[src/rtl/ifm_filter_load_sched_pkg.sv]
// Shared widths, FSM encoding and address arithmetic for the IFM/filter load scheduler.
package ifm_filter_load_sched_pkg;

  localparam int W_SIZE     = 12;
  localparam int W_CHANNEL  = 12;
  localparam int W_ADDR     = 32;
  localparam int W_BEATS    = 16;
  localparam int W_DATA     = 64;
  localparam int BEAT_BYTES = 8;
  localparam int BEAT_SHIFT = $clog2(BEAT_BYTES);

  typedef enum logic [1:0] {
    ST_LS_IDLE = 2'd0,
    ST_LS_REQ  = 2'd1,
    ST_LS_XFER = 2'd2,
    ST_LS_DONE = 2'd3
  } ls_state_e;

  localparam logic BUF_SEL_IFM    = 1'b0;
  localparam logic BUF_SEL_FILTER = 1'b1;

  // Beats per IFM row, deliberately truncated to the burst-length width.
  function automatic logic [W_BEATS-1:0] calc_row_beats(
    input logic [W_SIZE-1:0]    width,
    input logic [W_CHANNEL-1:0] channel
  );
    logic [W_SIZE+W_CHANNEL-1:0] prod;
    prod = (W_SIZE+W_CHANNEL)'(width) * (W_SIZE+W_CHANNEL)'(channel);
    return prod[W_BEATS-1:0];
  endfunction

  function automatic logic [W_ADDR-1:0] calc_row_addr(
    input logic [W_ADDR-1:0]  base,
    input logic [W_SIZE-1:0]  row,
    input logic [W_BEATS-1:0] row_beats
  );
    logic [W_ADDR-1:0] beat_off;
    beat_off = W_ADDR'(row) * W_ADDR'(row_beats);
    return base + (beat_off << BEAT_SHIFT);
  endfunction

endpackage

[src/rtl/ifm_filter_load_sched_load_addr_gen.sv]
// Registered multiply-add producing the IFM row burst address and length.
// Fed with the next-cycle row value so its output lines up with the captured row register.
module load_addr_gen
  import ifm_filter_load_sched_pkg::*;
(
  input  logic                 clk,
  input  logic                 rstn,
  input  logic [W_ADDR-1:0]    ifm_base_i,
  input  logic [W_SIZE-1:0]    width_i,
  input  logic [W_CHANNEL-1:0] channel_i,
  input  logic [W_SIZE-1:0]    row_i,
  output logic [W_ADDR-1:0]    addr_o,
  output logic [W_BEATS-1:0]   row_beats_o
);

  logic [W_BEATS-1:0] row_beats_d, row_beats_q;
  logic [W_ADDR-1:0]  addr_d, addr_q;

  always_comb begin
    row_beats_d = calc_row_beats(width_i, channel_i);
    addr_d      = calc_row_addr(ifm_base_i, row_i, row_beats_d);
  end

  // NOTE: non-blocking assignments so every register samples pre-edge values, whatever the statement order.
  always_ff @(posedge clk) begin
    if (!rstn) begin
      row_beats_q <= '0;
      addr_q      <= '0;
    end else begin
      row_beats_q <= row_beats_d;
      addr_q      <= addr_d;
    end
  end

  assign addr_o      = addr_q;
  assign row_beats_o = row_beats_q;

endmodule

[src/rtl/ifm_filter_load_sched.sv]
// Arbitrates filter and IFM row loads onto one DRAM burst read master and
// steers returned beats into the IFM ring or filter buffer.
module ifm_filter_load_sched
  import ifm_filter_load_sched_pkg::*;
(
  input  logic                 clk,
  input  logic                 rstn,
  input  logic [W_ADDR-1:0]    q_ifm_base,
  input  logic [W_ADDR-1:0]    q_filter_base,
  input  logic [W_SIZE-1:0]    q_width,
  input  logic [W_CHANNEL-1:0] q_channel,
  input  logic [W_BEATS-1:0]   q_filter_beats,
  input  logic                 q_start,
  input  logic                 i_ifm_req_load,
  input  logic [W_SIZE-1:0]    i_ifm_req_row,
  output logic                 o_ifm_buf_done,
  output logic                 o_filter_buf_done,
  output logic                 o_rd_req,
  output logic [W_ADDR-1:0]    o_rd_addr,
  output logic [W_BEATS-1:0]   o_rd_len,
  input  logic                 i_rd_ack,
  input  logic                 i_rd_valid,
  input  logic [W_DATA-1:0]    i_rd_data,
  output logic                 o_buf_we,
  output logic                 o_buf_sel,
  output logic [1:0]           o_buf_slot,
  output logic [W_BEATS-1:0]   o_buf_waddr,
  output logic [W_DATA-1:0]    o_buf_wdata,
  output logic                 o_busy,
  output logic                 o_err_overrun
);

  ls_state_e          state_q;
  logic               filt_pend_q, filt_pend_d;
  logic               ifm_pend_q, ifm_pend_d;
  logic [W_SIZE-1:0]  ifm_row_q, ifm_row_d;
  logic [W_BEATS-1:0] beat_cnt_q;
  logic               sel_q;
  logic [1:0]         slot_q;

  logic               in_burst, filt_accept, filt_drop, ifm_accept, ifm_drop;
  logic               take_filt, take_ifm;
  logic [W_ADDR-1:0]  gen_addr;
  logic [W_BEATS-1:0] gen_row_beats;

  load_addr_gen u_addr_gen (
    .clk         (clk),
    .rstn        (rstn),
    .ifm_base_i  (q_ifm_base),
    .width_i     (q_width),
    .channel_i   (q_channel),
    .row_i       (ifm_row_d),
    .addr_o      (gen_addr),
    .row_beats_o (gen_row_beats)
  );

  // A request collides only with its own pending flag or its own burst on the bus.
  // NOTE: every always_comb output gets a default first so no path can infer a latch.
  always_comb begin
    in_burst    = (state_q == ST_LS_REQ) || (state_q == ST_LS_XFER);
    filt_accept = q_start && !filt_pend_q && !(in_burst && sel_q == BUF_SEL_FILTER);
    filt_drop   = q_start && !filt_accept;
    ifm_accept  = i_ifm_req_load && !ifm_pend_q && !(in_burst && sel_q == BUF_SEL_IFM);
    ifm_drop    = i_ifm_req_load && !ifm_accept;
    take_filt   = (state_q == ST_LS_IDLE) && filt_pend_q;
    take_ifm    = (state_q == ST_LS_IDLE) && !filt_pend_q && ifm_pend_q;

    filt_pend_d = filt_pend_q;
    if (take_filt)   filt_pend_d = 1'b0;
    if (filt_accept) filt_pend_d = 1'b1;

    ifm_pend_d = ifm_pend_q;
    if (take_ifm)   ifm_pend_d = 1'b0;
    if (ifm_accept) ifm_pend_d = 1'b1;

    ifm_row_d = ifm_accept ? i_ifm_req_row : ifm_row_q;
  end

  always_ff @(posedge clk) begin
    if (!rstn) begin
      state_q           <= ST_LS_IDLE;
      filt_pend_q       <= 1'b0;
      ifm_pend_q        <= 1'b0;
      ifm_row_q         <= '0;
      beat_cnt_q        <= '0;
      sel_q             <= BUF_SEL_IFM;
      slot_q            <= '0;
      o_rd_req          <= 1'b0;
      o_rd_addr         <= '0;
      o_rd_len          <= '0;
      o_buf_we          <= 1'b0;
      o_buf_waddr       <= '0;
      o_buf_wdata       <= '0;
      o_ifm_buf_done    <= 1'b0;
      o_filter_buf_done <= 1'b0;
      o_err_overrun     <= 1'b0;
    end else begin
      filt_pend_q    <= filt_pend_d;
      ifm_pend_q     <= ifm_pend_d;
      ifm_row_q      <= ifm_row_d;
      o_buf_we       <= 1'b0;
      o_ifm_buf_done <= 1'b0;
      if (filt_drop || ifm_drop) o_err_overrun <= 1'b1;

      case (state_q)
        ST_LS_IDLE: begin
          beat_cnt_q <= '0;
          if (take_filt) begin
            sel_q     <= BUF_SEL_FILTER;
            slot_q    <= 2'd0;
            o_rd_addr <= q_filter_base;
            o_rd_len  <= q_filter_beats;
            if (q_filter_beats == '0) begin
              state_q           <= ST_LS_DONE;
              o_filter_buf_done <= 1'b1;
            end else begin
              state_q  <= ST_LS_REQ;
              o_rd_req <= 1'b1;
            end
          end else if (take_ifm) begin
            sel_q     <= BUF_SEL_IFM;
            slot_q    <= ifm_row_q[1:0];
            o_rd_addr <= gen_addr;
            o_rd_len  <= gen_row_beats;
            if (gen_row_beats == '0) begin
              state_q        <= ST_LS_DONE;
              o_ifm_buf_done <= 1'b1;
            end else begin
              state_q  <= ST_LS_REQ;
              o_rd_req <= 1'b1;
            end
          end
        end
        ST_LS_REQ: begin
          if (i_rd_ack) begin
            o_rd_req <= 1'b0;
            state_q  <= ST_LS_XFER;
          end
        end
        ST_LS_XFER: begin
          if (i_rd_valid) begin
            o_buf_we    <= 1'b1;
            o_buf_waddr <= beat_cnt_q;
            o_buf_wdata <= i_rd_data;
            beat_cnt_q  <= beat_cnt_q + 1'b1;
            // Done flags rise together with the final write strobe.
            if (beat_cnt_q == o_rd_len - 1'b1) begin
              state_q <= ST_LS_DONE;
              if (sel_q == BUF_SEL_IFM) o_ifm_buf_done    <= 1'b1;
              else                      o_filter_buf_done <= 1'b1;
            end
          end
        end
        ST_LS_DONE: state_q <= ST_LS_IDLE;
        default:    state_q <= ST_LS_IDLE;
      endcase

      // A newly accepted frame start invalidates resident filters, even against a same-cycle completion.
      if (filt_accept) o_filter_buf_done <= 1'b0;
    end
  end

  assign o_buf_sel  = sel_q;
  assign o_buf_slot = slot_q;
  assign o_busy     = (state_q != ST_LS_IDLE) || filt_pend_q || ifm_pend_q;

endmodule
[config.mk]
export PLATFORM = ihp-sg13g2
export DESIGN_NAME = ifm_filter_load_sched
export DESIGN_NICKNAME = d
export VERILOG_FILES = /design/src/rtl/ifm_filter_load_sched_pkg.sv /design/src/rtl/ifm_filter_load_sched_load_addr_gen.sv /design/src/rtl/ifm_filter_load_sched.sv
export SDC_FILE = /design/constraint.sdc
export NUM_CORES = 1
export LEC_CHECK = 0
export BUFFER_PORTS_ARGS = -buffer_cell sg13g2_buf_4
export CAP_MARGIN = 20
export CORE_MARGIN = 20
export CORE_UTILIZATION = 50
export DETAILED_ROUTE_END_ITERATION = 16
export PLACE_DENSITY = 0.7
export SYNTH_ARGS = -nofsm -noshare
export SYNTH_HDL_FRONTEND = slang
export SYNTH_HIERARCHICAL = 1
export SYNTH_SLANG_ARGS = --single-unit
[constraint.sdc]
create_clock -name clk -period 9.25 [get_ports clk]
set_input_delay 2.775 -clock clk [delete_from_list [all_inputs] [get_ports clk]]
set_output_delay 2.775 -clock clk [all_outputs]
set_load 0.005 [all_outputs]
# ---- Word-level counts from Yosys, hierarchy flattened
# Index checks and enable logic that the tools add are counted.
dict set report totals {
  output_inout_bits 137
  ff_bits 216
}
dict set report op_classes {
  n_mul 2
  n_mux 42
  n_reduce_logical 38
  n_bitwise 2
  n_eq_ne 13
  add_sub_neg 3
}
# op n
set op_table {}
lappend op_table {{two-way mux 32 bit} 2}
lappend op_table {{two-way mux 16 bit} 3}
lappend op_table {{adder 32 x 31 -> 32 bit} 1}
lappend op_table {{zero test 16 bit} 2}
lappend op_table {{one-hot mux 16 bit (2 select lines)} 1}
lappend op_table {{multiplier 12 x 16 -> 28 bit} 1}
lappend op_table {{two-way mux 1 bit} 22}
lappend op_table {{two-way mux 2 bit} 9}
lappend op_table {{adder 16 x 1 -> 16 bit, second input constant} 1}
lappend op_table {{equality test 16 bit} 1}
lappend op_table {{multiplier 12 x 12 -> 16 bit} 1}
lappend op_table {{subtractor 16 x 1 -> 16 bit, second input constant} 1}
lappend op_table {{two-way mux 12 bit} 1}
lappend op_table {{nonzero test 2 bit} 6}
lappend op_table {{logical AND 1 bit} 11}
lappend op_table {{inequality test 3 bit, second input constant} 3}
lappend op_table {{inequality test 2 bit, second input constant} 4}
lappend op_table {{one-hot mux 2 bit (4 select lines)} 1}
lappend op_table {{AND reduction 2 bit} 4}
lappend op_table {{zero test 1 bit} 6}
lappend op_table {{one-hot mux 1 bit (2 select lines)} 3}
lappend op_table {{AND reduction 6 bit} 1}
lappend op_table {{AND reduction 5 bit} 1}
lappend op_table {{equality test 2 bit, second input constant} 2}
lappend op_table {{other kinds (7)} 12}

# ---- Longest topological paths before layout
# Gate-level depths: netlist of run 1.
dict set report depth {
  word_depth 8
  depth_mapped 60
  mapped_depth_nobuf 44
}

# ---- Modules after synthesis
# The synthesis of run 1 kept the hierarchy.
# mod area_each_um2 cells_each instances seq_area_each_um2
set by_module_without_submodules {}
lappend by_module_without_submodules {load_addr_gen 32329.7 2986 1 2351.5}
lappend by_module_without_submodules {ifm_filter_load_sched 15385.9 984 1 8230.1}

# ---- Worst setup path before layout of run 1
# No wires, ideal clock.
dict set report synth_path {
  kind {in2reg}
  start {in q_width[9]}
  end {reg u_addr_gen.addr_q[31], in the netlist u_addr_gen/addr_o[31]}
  t_required_ps 9133
  slack_ps 265
  path_stages 56
  setup_ps 117
  n_path_buf 15
  arrival_ps 8868
  path_cell_list {buf_4 nand2_1 xor2_1 xnor2_1 xor2_1 or3_1 buf_2 a21o_1 buf_2 and4_1 buf_2 or4_1 buf_2 a22oi_1 buf_4 a221oi_1 or4_1 buf_4 [... 20 more ...] buf_8 nor3_2 o21ai_1 a21oi_2 a21o_2 a21o_1 buf_4 and4_1 or2_1 buf_4 nand3b_1 and4_1 buf_4 a221oi_1 nor3_1 o21ai_1 xor2_1 and2_1}
}
dict set report synth_between {
  elab_chain_cells 3
}
# element line_no
set synth_rtl {}
lappend synth_rtl {{start: declaration} ifm_filter_load_sched.sv:10} ;# input logic [W_SIZE-1:0] q_width,
lappend synth_rtl {{multiplier 12 x 12 -> 16 bit} ifm_filter_load_sched_pkg.sv:28} ;# prod = (W_SIZE+W_CHANNEL)'(width) * (W_SIZE+W_CHANNEL)'(channel);
lappend synth_rtl {{multiplier 12 x 16 -> 28 bit} ifm_filter_load_sched_pkg.sv:38} ;# beat_off = W_ADDR'(row) * W_ADDR'(row_beats);
lappend synth_rtl {{adder 32 x 31 -> 32 bit} ifm_filter_load_sched_pkg.sv:39} ;# return base + (beat_off << BEAT_SHIFT);
lappend synth_rtl {{end signal: assignment} ifm_filter_load_sched_load_addr_gen.sv:31} ;# addr_q <= addr_d;
lappend synth_rtl {{end: declaration} ifm_filter_load_sched_load_addr_gen.sv:17} ;# logic [W_ADDR-1:0] addr_d, addr_q;
# Every way passes these cells.
# A chain may end at the register's enable or synchronous reset.

# ---- Final worst setup path of run 1
dict set report layout_path {
  start {in q_channel[4]}
  end {reg u_addr_gen.addr_q[21], in the netlist u_addr_gen/addr_o[21]}
}
dict set report layout_between {
  elab_chain_cells 3
}
# element line_no
set layout_rtl {}
lappend layout_rtl {{start: declaration} ifm_filter_load_sched.sv:11} ;# input logic [W_CHANNEL-1:0] q_channel,
lappend layout_rtl {{multiplier 12 x 12 -> 16 bit} ifm_filter_load_sched_pkg.sv:28}
lappend layout_rtl {{multiplier 12 x 16 -> 28 bit} ifm_filter_load_sched_pkg.sv:38}
lappend layout_rtl {{adder 32 x 31 -> 32 bit} ifm_filter_load_sched_pkg.sv:39}
# Every way passes these cells.

==> results.txt, run 1 <==
Worst Hold Class: reg2reg
fmax: 110.8 MHz
io pins: 323
routed via count: 27,880
Hold EP: o_buf_wdata[61]
Worst Setup SP: q_channel[4]
Period minus WS final: 9.027 ns
buffer depth of the longest clock path: 3
worst-path fanout max: 8
hold_sp: o_buf_wdata[61]
initial DRC count: 1,434
number of global-route vias before repair: 25,840
GP Congestion: 0.5745
CP max stage cell: or4_1
H-tree Lvls: 2
top cell type's share of synthesized area: 22.18%
data required time of the worst path: 9.39 ns
initial antenna violation count: 0
mapped cell area: 47,720 µm²
IO buf count: 322
syn_area_per_cell: 12.02 µm²
WS Path Type: in2reg
endpoint class of the critical path: register
synthesized flop and latch total: 216
antenna cells: 0
Post-DP HPWL: 89,350 µm
Slowest Stage Delay on Critical Path: 0.27 ns
Worst-path clk slew: 0.03 ns
Vias/cell: 5.897
Wirelength per Cell: 23.17 µm
Synth area leader: dfrbpq_1
most frequent cells in the layout: 712 x nand2_1, 506 x buf_1, 410 x xnor2_1, 382 x a21oi_1, 324 x buf_4
clk sinks: 216
# setup viols final: 0
Worst R2R Path Depth: 54
most common cell after layout, fill and taps aside: nand2_1
dpl cells: 4,472
cell mode on critical path: buf_1
Initial Util: 50.50%
Layout Cells excl Fill: 4,727
die width: 348.9 µm
max cap viols: 0
unrepaired setup endpoints after global routing: yes
Routed Antenna Nets: 0
pin count of the biggest net entering global routing: 9
global-route usage over all layers: 10.99%
reg-to-reg slack, setup: 2.57 ns
Worst Setup Start Kind: input port
total gr overflow: 0
1st-pass router iterations: 5
row cnt: 81
Max-slew headroom: 86.02%
Well Taps: 0
Clock Skew: 0.005833 ns
DRC: 0
core box area: 94,500 µm²
CTS tree: done
die area: 121,800 µm²
fin nets: 4,914
final worst-path cycle share: 97.59%
Crit path arrival time: 9.16 ns
synth unique cells: 42
CTS buffer count: 32
Yosys Warn Count: 4
Die Ht: 348.9 µm
Slew @ Worst Pin: 0.3504 ns
CTS root buf: buf_16
area grow syn2layout: 17.76%
final wirelength: 109,500 µm
hold path cells: 2
cts hold-fix bufs: 0
RR Endpoint: u_addr_gen/addr_o[21]
Area contributors post-synth: dfrbpq_1 22%, xnor2_1 12%, nand2_1 11%, a21oi_1 7.4%, o21ai_1 5.6%
first-pass GRT wire length: 166,100 µm
max-slew violation count: 0
Final Hold Vio Count: 0
Cells after Synth: 3,970
Skew-Pair Late Insertion Delay: 0.25 ns
R2R Path Start: state_q[0]
sequential element share of the synthesized area: 22.18%
status: finished clean
layout cell share with drive strength beyond 1: 11.53%
max-fanout violation count: 0
[metrics by stage]
stage	setup slack, ns	utilization, %	area [µm²]	TNS [ns]	hold slack, ns
after floorplan	0.2654	-	49270	0	0.2730
after global placement	-0.1100	55.65	52590	-0.1100	0.2850
after detailed placement	-0.2437	55.65	52590	-0.5606	0.2928
after CTS	0.03908	57.23	54080	0	0.2998
after global routing	-0.2747	59.47	56200	-0.8517	0.3122
final	0.2228	59.47	56200	0	0.2964
[repair_timing]
action	in CTS	in global routing
resized for setup	0	110
setup endpoints to repair	0	7
setup buffers	0	223
[cell type report]
cell class              instances  area, µm²
fillers                      5506      38300
multi-input cells            3233      32510
flip-flops and latches        216      10580
repair buffers                924       9460
tie cells                     216       1568
clock buffers                  33       1497
inverters                     105      577.0
[state kept, by name, indices dropped and copies added, names as in the netlist, 2 cells and up]
register	flops
o_rd_len	16
u_addr_gen/row_beats_o	16
ifm_row_q	12
u_addr_gen/addr_o	32
beat_cnt_q	16
o_buf_slot	2
state_q	2
o_buf_wdata	64
o_rd_addr	32
o_buf_waddr	16
[worst max-delay path, delay by kind of cell]
family / cells / cell delay [ns]
buffers and inverters: 25 / 1.92
AOI/OAI and AO/OA: 13 / 1.78
xor gates and xnor gates: 9 / 1.25
and+or+nand+nor: 8 / 1.24
muxes: 1 / 0.21
[kinds of logic after synthesis]
logic type	Yosys count	share of synthesized area [%]
XOR/XNOR	541	16.46
AO/OA/AOI/OAI	911	19.01
buffers and inverters	519	9.951
multiplexers	52	1.977
AND/OR/NAND/NOR	1729	30.39
flip-flops	216	22.18
other	2	0.03042
[routing by layer]
layer	vias to the layer above	track usage (%)	wire, µm
Metal1	14620	-	-
Metal2	12520	27.70	57950
Metal3	728	17.19	46850
Metal5	-	0	63
Metal4	5	0.1214	4659
[synth_stat cells (all sizes together)]
cell    instances
or3            24
dfrbpq        216
nor3           68
xnor2         410
or4             8
nor2b          41
or2            73
and4           16
nand3         107
a22oi          83
a21o           82
and2          170
xor2          131
nand2b         47
inv           105
nor4           32
and3           20
nand2         733
tiehi           2
a21oi         402
nand3b         19
a221oi         50
o21ai         294
buf           414
mux2           52
nor2          298
nand4          73
[worst max path at each step]
stage	to	slack (ns)	depth (start not counted)
final	u_addr_gen/addr_o[21]	0.22	56
after global routing	u_addr_gen/addr_o[21]	-0.27	56
after CTS	u_addr_gen/addr_o[31]	0.04	45
after detailed placement	u_addr_gen/addr_o[31]	-0.24	45
after global placement	u_addr_gen/addr_o[31]	-0.11	44
after floorplan	u_addr_gen/addr_o[31]	0.27	56
Power of run 1 is left out: the tool's default activity adds up to more than one toggle a clock period on the data nets, which glitch-free logic cannot reach.
==> run 2: changes to the inputs <==
--- a/config.mk
+++ b/config.mk
@@ -8,9 +8,9 @@
 export BUFFER_PORTS_ARGS = -buffer_cell sg13g2_buf_4
 export CAP_MARGIN = 20
 export CORE_MARGIN = 20
-export CORE_UTILIZATION = 50
+export CORE_UTILIZATION = 55
 export DETAILED_ROUTE_END_ITERATION = 16
-export PLACE_DENSITY = 0.7
+export PLACE_DENSITY = 0.76
 export SYNTH_ARGS = -nofsm -noshare
 export SYNTH_HDL_FRONTEND = slang
 export SYNTH_HIERARCHICAL = 1
==> results.txt, run 2 (same netlist as run 1, synthesis figures left out) <==
Post-DP HPWL: 87,790 µm (-1.8%)
largest reg by FF count: o_buf_wdata
hold_ws: 0.2940 ns (-0.002391 ns)
CTS root buf: buf_16
WS Path Type: in2reg
final worst-path cycle share: 96.51% (-1.1 points)
Slowest Stage Delay on Critical Path: 0.25 ns (-0.02 ns)
Wirelength per Cell: 22.98 µm (-0.82%)
data required time of the worst path: 9.39 ns (about the same)
IO buf count: 322 (unchanged)
most frequent cells in the layout: 712 x nand2_1, 443 x buf_1, 410 x xnor2_1, 381 x a21oi_1, 325 x buf_4
endpoint class of the critical path: register
max reg flops: 64 (unchanged)
Period minus WS final: 8.927 ns (-0.1003 ns)
GP Congestion: 0.5778 (+0.57%)
number of global-route vias before repair: 25,690 (-0.57%)
Metal4 Routed Length: 5258 µm (+13%)
Worst R2R Path Depth: 47 (-13%)
die width: 334.6 µm (-4.1%)
Worst Setup Start Kind: input port
H-tree Lvls: 2 (unchanged)
io pins: 323 (unchanged)
wl on Metal2: 56,160 µm (-3.1%)
initial antenna violation count: 0 (unchanged)
hold_sp: o_rd_req
clk sinks: 216 (unchanged)
initial DRC count: 1,647 (+15%)
worst-path fanout max: 6 (-2)
Crit path arrival time: 9.07 ns (-0.09 ns)
die area: 111,900 µm² (-8.1%)
final wirelength: 107,000 µm (-2.3%)
Well Taps: 0 (unchanged)
Hold EP: o_rd_req
hold path cells: 2 (unchanged)
first-pass GRT wire length: 163,800 µm (-1.4%)
max cap viols: 0 (unchanged)
DRC: 0 (unchanged)
pin count of the biggest net entering global routing: 9 (unchanged)
antenna cells: 0 (unchanged)
layout cell share with drive strength beyond 1: 11.44% (-0.087 points)
core box area: 85,640 µm² (-9.4%)
Vias/cell: 5.995 (+1.7%)
Layout fillers: 4,690 (-15%)
Routed Antenna Nets: 0 (unchanged)
Die Ht: 334.6 µm (-4.1%)
# setup viols final: 0 (unchanged)
Clock Skew: 0.008835 ns (+0.003002 ns)
CTS buffer count: 32 (unchanged)
fmax: 112.0 MHz (+1.1%)
Worst-path clk slew: 0.03 ns (about the same)
area grow syn2layout: 16.57%
buffer depth of the longest clock path: 3 (unchanged)
cell mode on critical path: xnor2_1
routed length on Metal3: 45,610 µm (-2.7%)
Skew-Pair Late Insertion Delay: 0.25 ns (about the same)
most common cell after layout, fill and taps aside: nand2_1
routed via count: 27,930 (+0.18%)
Initial Util: 55.72% (+5.2 points)
Final Hold Vio Count: 0 (unchanged)
max-fanout violation count: 0 (unchanged)
Max-slew headroom: 83.61% (-2.4 points)
status: finished clean
1st-pass router iterations: 5 (unchanged)
RR Endpoint: u_addr_gen/addr_o[31]
CTS tree: done
Slew @ Worst Pin: 0.4109 ns (+0.06046 ns)
CP max stage cell: mux2_1
R2R Path Start: state_q[0]
total gr overflow: 0 (unchanged)
fin nets: 4,845 (-1.4%)
cts hold-fix bufs: 0 (unchanged)
row cnt: 77 (-4.9%)
reg-to-reg slack, setup: 2.65 ns (+0.08 ns)
global-route usage over all layers: 11.76% (+0.78 points)
Worst Hold Class: reg2reg
max-slew violation count: 0 (unchanged)
-- run 2: cell types whose count changed in the layout (fill, tap and decap cells not counted), sizes merged --
| cell | change |
|---|---|
| buf | -69 |
-- run 2: critical path, delay by kind of cell --
kind,cells,cell delay (ns)
AOI/OAI and AO/OA,17,2.40
xor gates and xnor gates,11,1.61
buffers and inverters,7,0.75
muxes,2,0.37
and+or+nand+nor,11,1.16
-- run 2: area by class of cell --
type | count | area [µm²] | area share, %
inverters | 105 | 573.4 | 1.031
clock buffers | 33 | 1497 | 2.691
tie cells | 216 | 1568 | 2.818
flip-flops and latches | 216 | 10580 | 19.02
repair buffers | 855 | 8896 | 15.99
multi-input cells | 3233 | 32510 | 58.44
-- run 2: worst max path at each step --
stage,slack [ns],endpoint,start,cells past startpoint
floorplan,0.27,u_addr_gen/addr_o[31],q_width[9],56
global route,-0.1,u_addr_gen/addr_o[31],q_channel[3],49
detailed placement,-0.36,u_addr_gen/addr_o[31],q_width[3],47
CTS,0.02,u_addr_gen/addr_o[31],q_width[3],49
finish,0.32,u_addr_gen/addr_o[31],q_width[3],48
global placement,-0.17,u_addr_gen/addr_o[31],q_width[3],47
-- run 2: what timing repair did --
item	4_1_cts	5_1_grt
pin swaps	5	166
setup endpoints to repair	1	7
endpoints found under the hold margin	0	0
resized for setup	0	97
setup buffers	5	157
-- run 2: per-layer routing --
| metal | global-route usage, % | vias up | share of wire (%) |
|---|---|---|---|
| Metal3 | 18.03 | 905 | 43 |
| Metal1 | - | 14480 | - |
| Metal2 | 30.11 | 12540 | 52 |
| Metal5 | 0 | - | 0.0093 |
| Metal4 | 0.1593 | 4 | 4.9 |
-- run 2: stage by stage --
stage / setup TNS [ns] / std cells / cell area [µm²] / utilization, % / worst slack [ns]
2_1_floorplan: 0 / 4184 / 49270 / - / 0.2654
3_3_place_gp: -0.2675 / 4462 / 52520 / 61.32 / -0.1743
4_1_cts: 0 / 4501 / 54060 / 63.12 / 0.01537
5_1_grt: -0.1793 / 4658 / 55620 / 64.95 / -0.09669
6_report: 0 / 4658 / 55620 / 64.95 / 0.3232
3_5_place_dp: -1.191 / 4463 / 52520 / 61.33 / -0.3649
Power of run 2 is left out for the same reason.
==> run 3: changes to the inputs <==
--- a/config.mk
+++ b/config.mk
@@ -10,7 +10,7 @@
 export CORE_MARGIN = 20
 export CORE_UTILIZATION = 55
 export DETAILED_ROUTE_END_ITERATION = 16
-export PLACE_DENSITY = 0.76
+export PLACE_DENSITY = 0.73
 export SYNTH_ARGS = -nofsm -noshare
 export SYNTH_HDL_FRONTEND = slang
 export SYNTH_HIERARCHICAL = 1
==> constraint.sdc (replaced) <==
create_clock -name clk -period 11 [get_ports clk]
set_input_delay 3.3 -clock clk [delete_from_list [all_inputs] [get_ports clk]]
set_output_delay 3.3 -clock clk [all_outputs]
set_load 0.005 [all_outputs]
==> results.txt, run 3 (same netlist as run 1, synthesis figures left out) <==
routed via count: 26,630 (-4.6%)
Period minus WS final: 10.34 ns
Crit path arrival time: 10.48 ns (+1.41 ns)
fin nets: 4,580 (-5.5%)
fin worst setup slack: 0.6571 ns (+0.3339 ns)
initial DRC count: 1,431 (-13%)
max reg flops: 64 (unchanged)
first-pass GRT wire length: 160,800 µm (-1.9%)
CP top delay family: compound AO/OA/AOI/OAI gates
Routed Antenna Nets: 0 (unchanged)
CTS buffer count: 32 (unchanged)
data required time of the worst path: 11.13 ns (+1.74 ns)
largest reg by FF count: o_buf_wdata
most common cell after layout, fill and taps aside: nand2_1
1st-pass router iterations: 5 (unchanged)
Slew @ Worst Pin: 0.5155 ns (+0.1046 ns)
WS Path Type: in2reg
Worst R2R Path Depth: 43 (-8.5%)
max cap viols: 0 (unchanged)
clk sinks: 216 (unchanged)
most frequent cells in the layout: 721 x nand2_1, 410 x xnor2_1, 387 x a21oi_1, 322 x buf_4, 295 x nor2_1
total gr overflow: 0 (unchanged)
IO buf count: 322 (unchanged)
Clock Skew: 0.008214 ns (-0.0006210 ns)
dpl cells: 4,357 (-2.4%)
Worst Setup Start Kind: input port
Die Ht: 334.6 µm (unchanged)
layout cell share with drive strength beyond 1: 9.310% (-2.1 points)
R2R Path Start: state_q[0]
unrepaired setup endpoints after global routing: no
Skew-Pair Late Insertion Delay: 0.25 ns (about the same)
status: finished clean
antenna cells: 0 (unchanged)
Slowest Stage Delay on Critical Path: 0.34 ns (+0.09 ns)
RR Endpoint: u_addr_gen/addr_o[31]
final wirelength: 103,500 µm (-3.3%)
Vias/cell: 6.062 (+1.1%)
die area: 111,900 µm² (unchanged)
Layout Cells excl Fill: 4,393 (-5.7%)
initial antenna violation count: 0 (unchanged)
max-slew violation count: 0 (unchanged)
Well Taps: 0 (unchanged)
CTS root buf: buf_16
Levels on crit path: 44 (-8.3%)
reg-to-reg slack, setup: 3.54 ns (+0.89 ns)
Post-DP HPWL: 86,880 µm (-1.0%)
fmax: 96.68 MHz
DRC: 0 (unchanged)
die width: 334.6 µm (unchanged)
# resized after CTS: 0 (unchanged)
Wirelength per Cell: 23.56 µm (+2.5%)
# setup viols final: 0 (unchanged)
Worst Hold Class: reg2reg
core box area: 85,640 µm² (unchanged)
endpoint class of the critical path: register
pin count of the biggest net entering global routing: 9 (unchanged)
Initial Util: 55.72% (unchanged)
io pins: 323 (unchanged)
worst-path fanout max: 8 (+2)
Worst Setup EP: u_addr_gen/addr_o[31]
row cnt: 77 (unchanged)
final worst-path cycle share: 94.03%
Worst Setup SP: q_width[2]
area grow syn2layout: 11.53%
GP Congestion: 0.5716 (-1.1%)
Worst-path clk slew: 0.02 ns (about the same)
Final Hold Vio Count: 0 (unchanged)
CP max stage cell: xnor2_1
H-tree Lvls: 2 (unchanged)
TNS Setup: 0 ns (unchanged)
worst slack, placed: 0.4426 ns (+0.8075 ns)
Design Area, Final: 53,220 µm² (-4.3%)
number of global-route vias before repair: 24,980 (-2.8%)
buffer depth of the longest clock path: 3 (unchanged)
Buf/Inv on CP: 3 (-4)
CTS tree: done
Max-slew headroom: 79.44% (-4.2 points)
Cell Area, Placed: 51,700 µm² (-1.6%)
global-route usage over all layers: 11.59% (-0.17 points)
max-fanout violation count: 0 (unchanged)
## run 3: how the worst min path moves through the flow
stage	start	slack, ns	depth (start not counted)	end
after CTS	o_rd_req	0.30	2	o_rd_req
after floorplan	ifm_row_q[0]	0.27	2	o_buf_slot[0]
after detailed placement	o_rd_req	0.29	2	o_rd_req
final	ifm_row_q[0]	0.30	2	o_buf_slot[0]
after global placement	ifm_row_q[0]	0.29	2	o_buf_slot[0]
after global routing	o_buf_wdata[31]	0.31	2	o_buf_wdata[31]
## run 3: timing repair
item	4_1_cts	5_1_grt
setup buffers	0	3
hold buffers	0	0
setup endpoints to repair	0	1
## run 3: worst min-delay path, cell delays in order, from the launching register on
cell	delay (ns)
dfrbpq_1	0.17
nand2_1	0.04
a21oi_1	0.05
## run 3: metrics by stage
stage,hold WS (ns),util [%]
global route,0.3148,62.14
finish,0.2962,62.14
CTS,0.2951,62.12
global placement,0.2876,60.37
floorplan,0.2730,-
detailed placement,0.2871,60.37
## run 3: cell type report
type	instances	area, µm²
multi-input cells	3233	32370
flip-flops and latches	216	10580
tie cells	216	1568
inverters	105	573.4
repair buffers	590	6626
fillers	4945	32420
clock buffers	33	1497
## run 3: per-layer routing
metal   wire length (µm)  part of all wire, %  track usage [%]  up-vias
Metal3             43810                   42            17.55      751
Metal1                 -                    -                -    13950
Metal2             55200                   53            29.96    11930
Metal5                 4               0.0039                0        -
Metal4              4470                  4.3           0.1556        2
Power of run 3 is left out for the same reason.
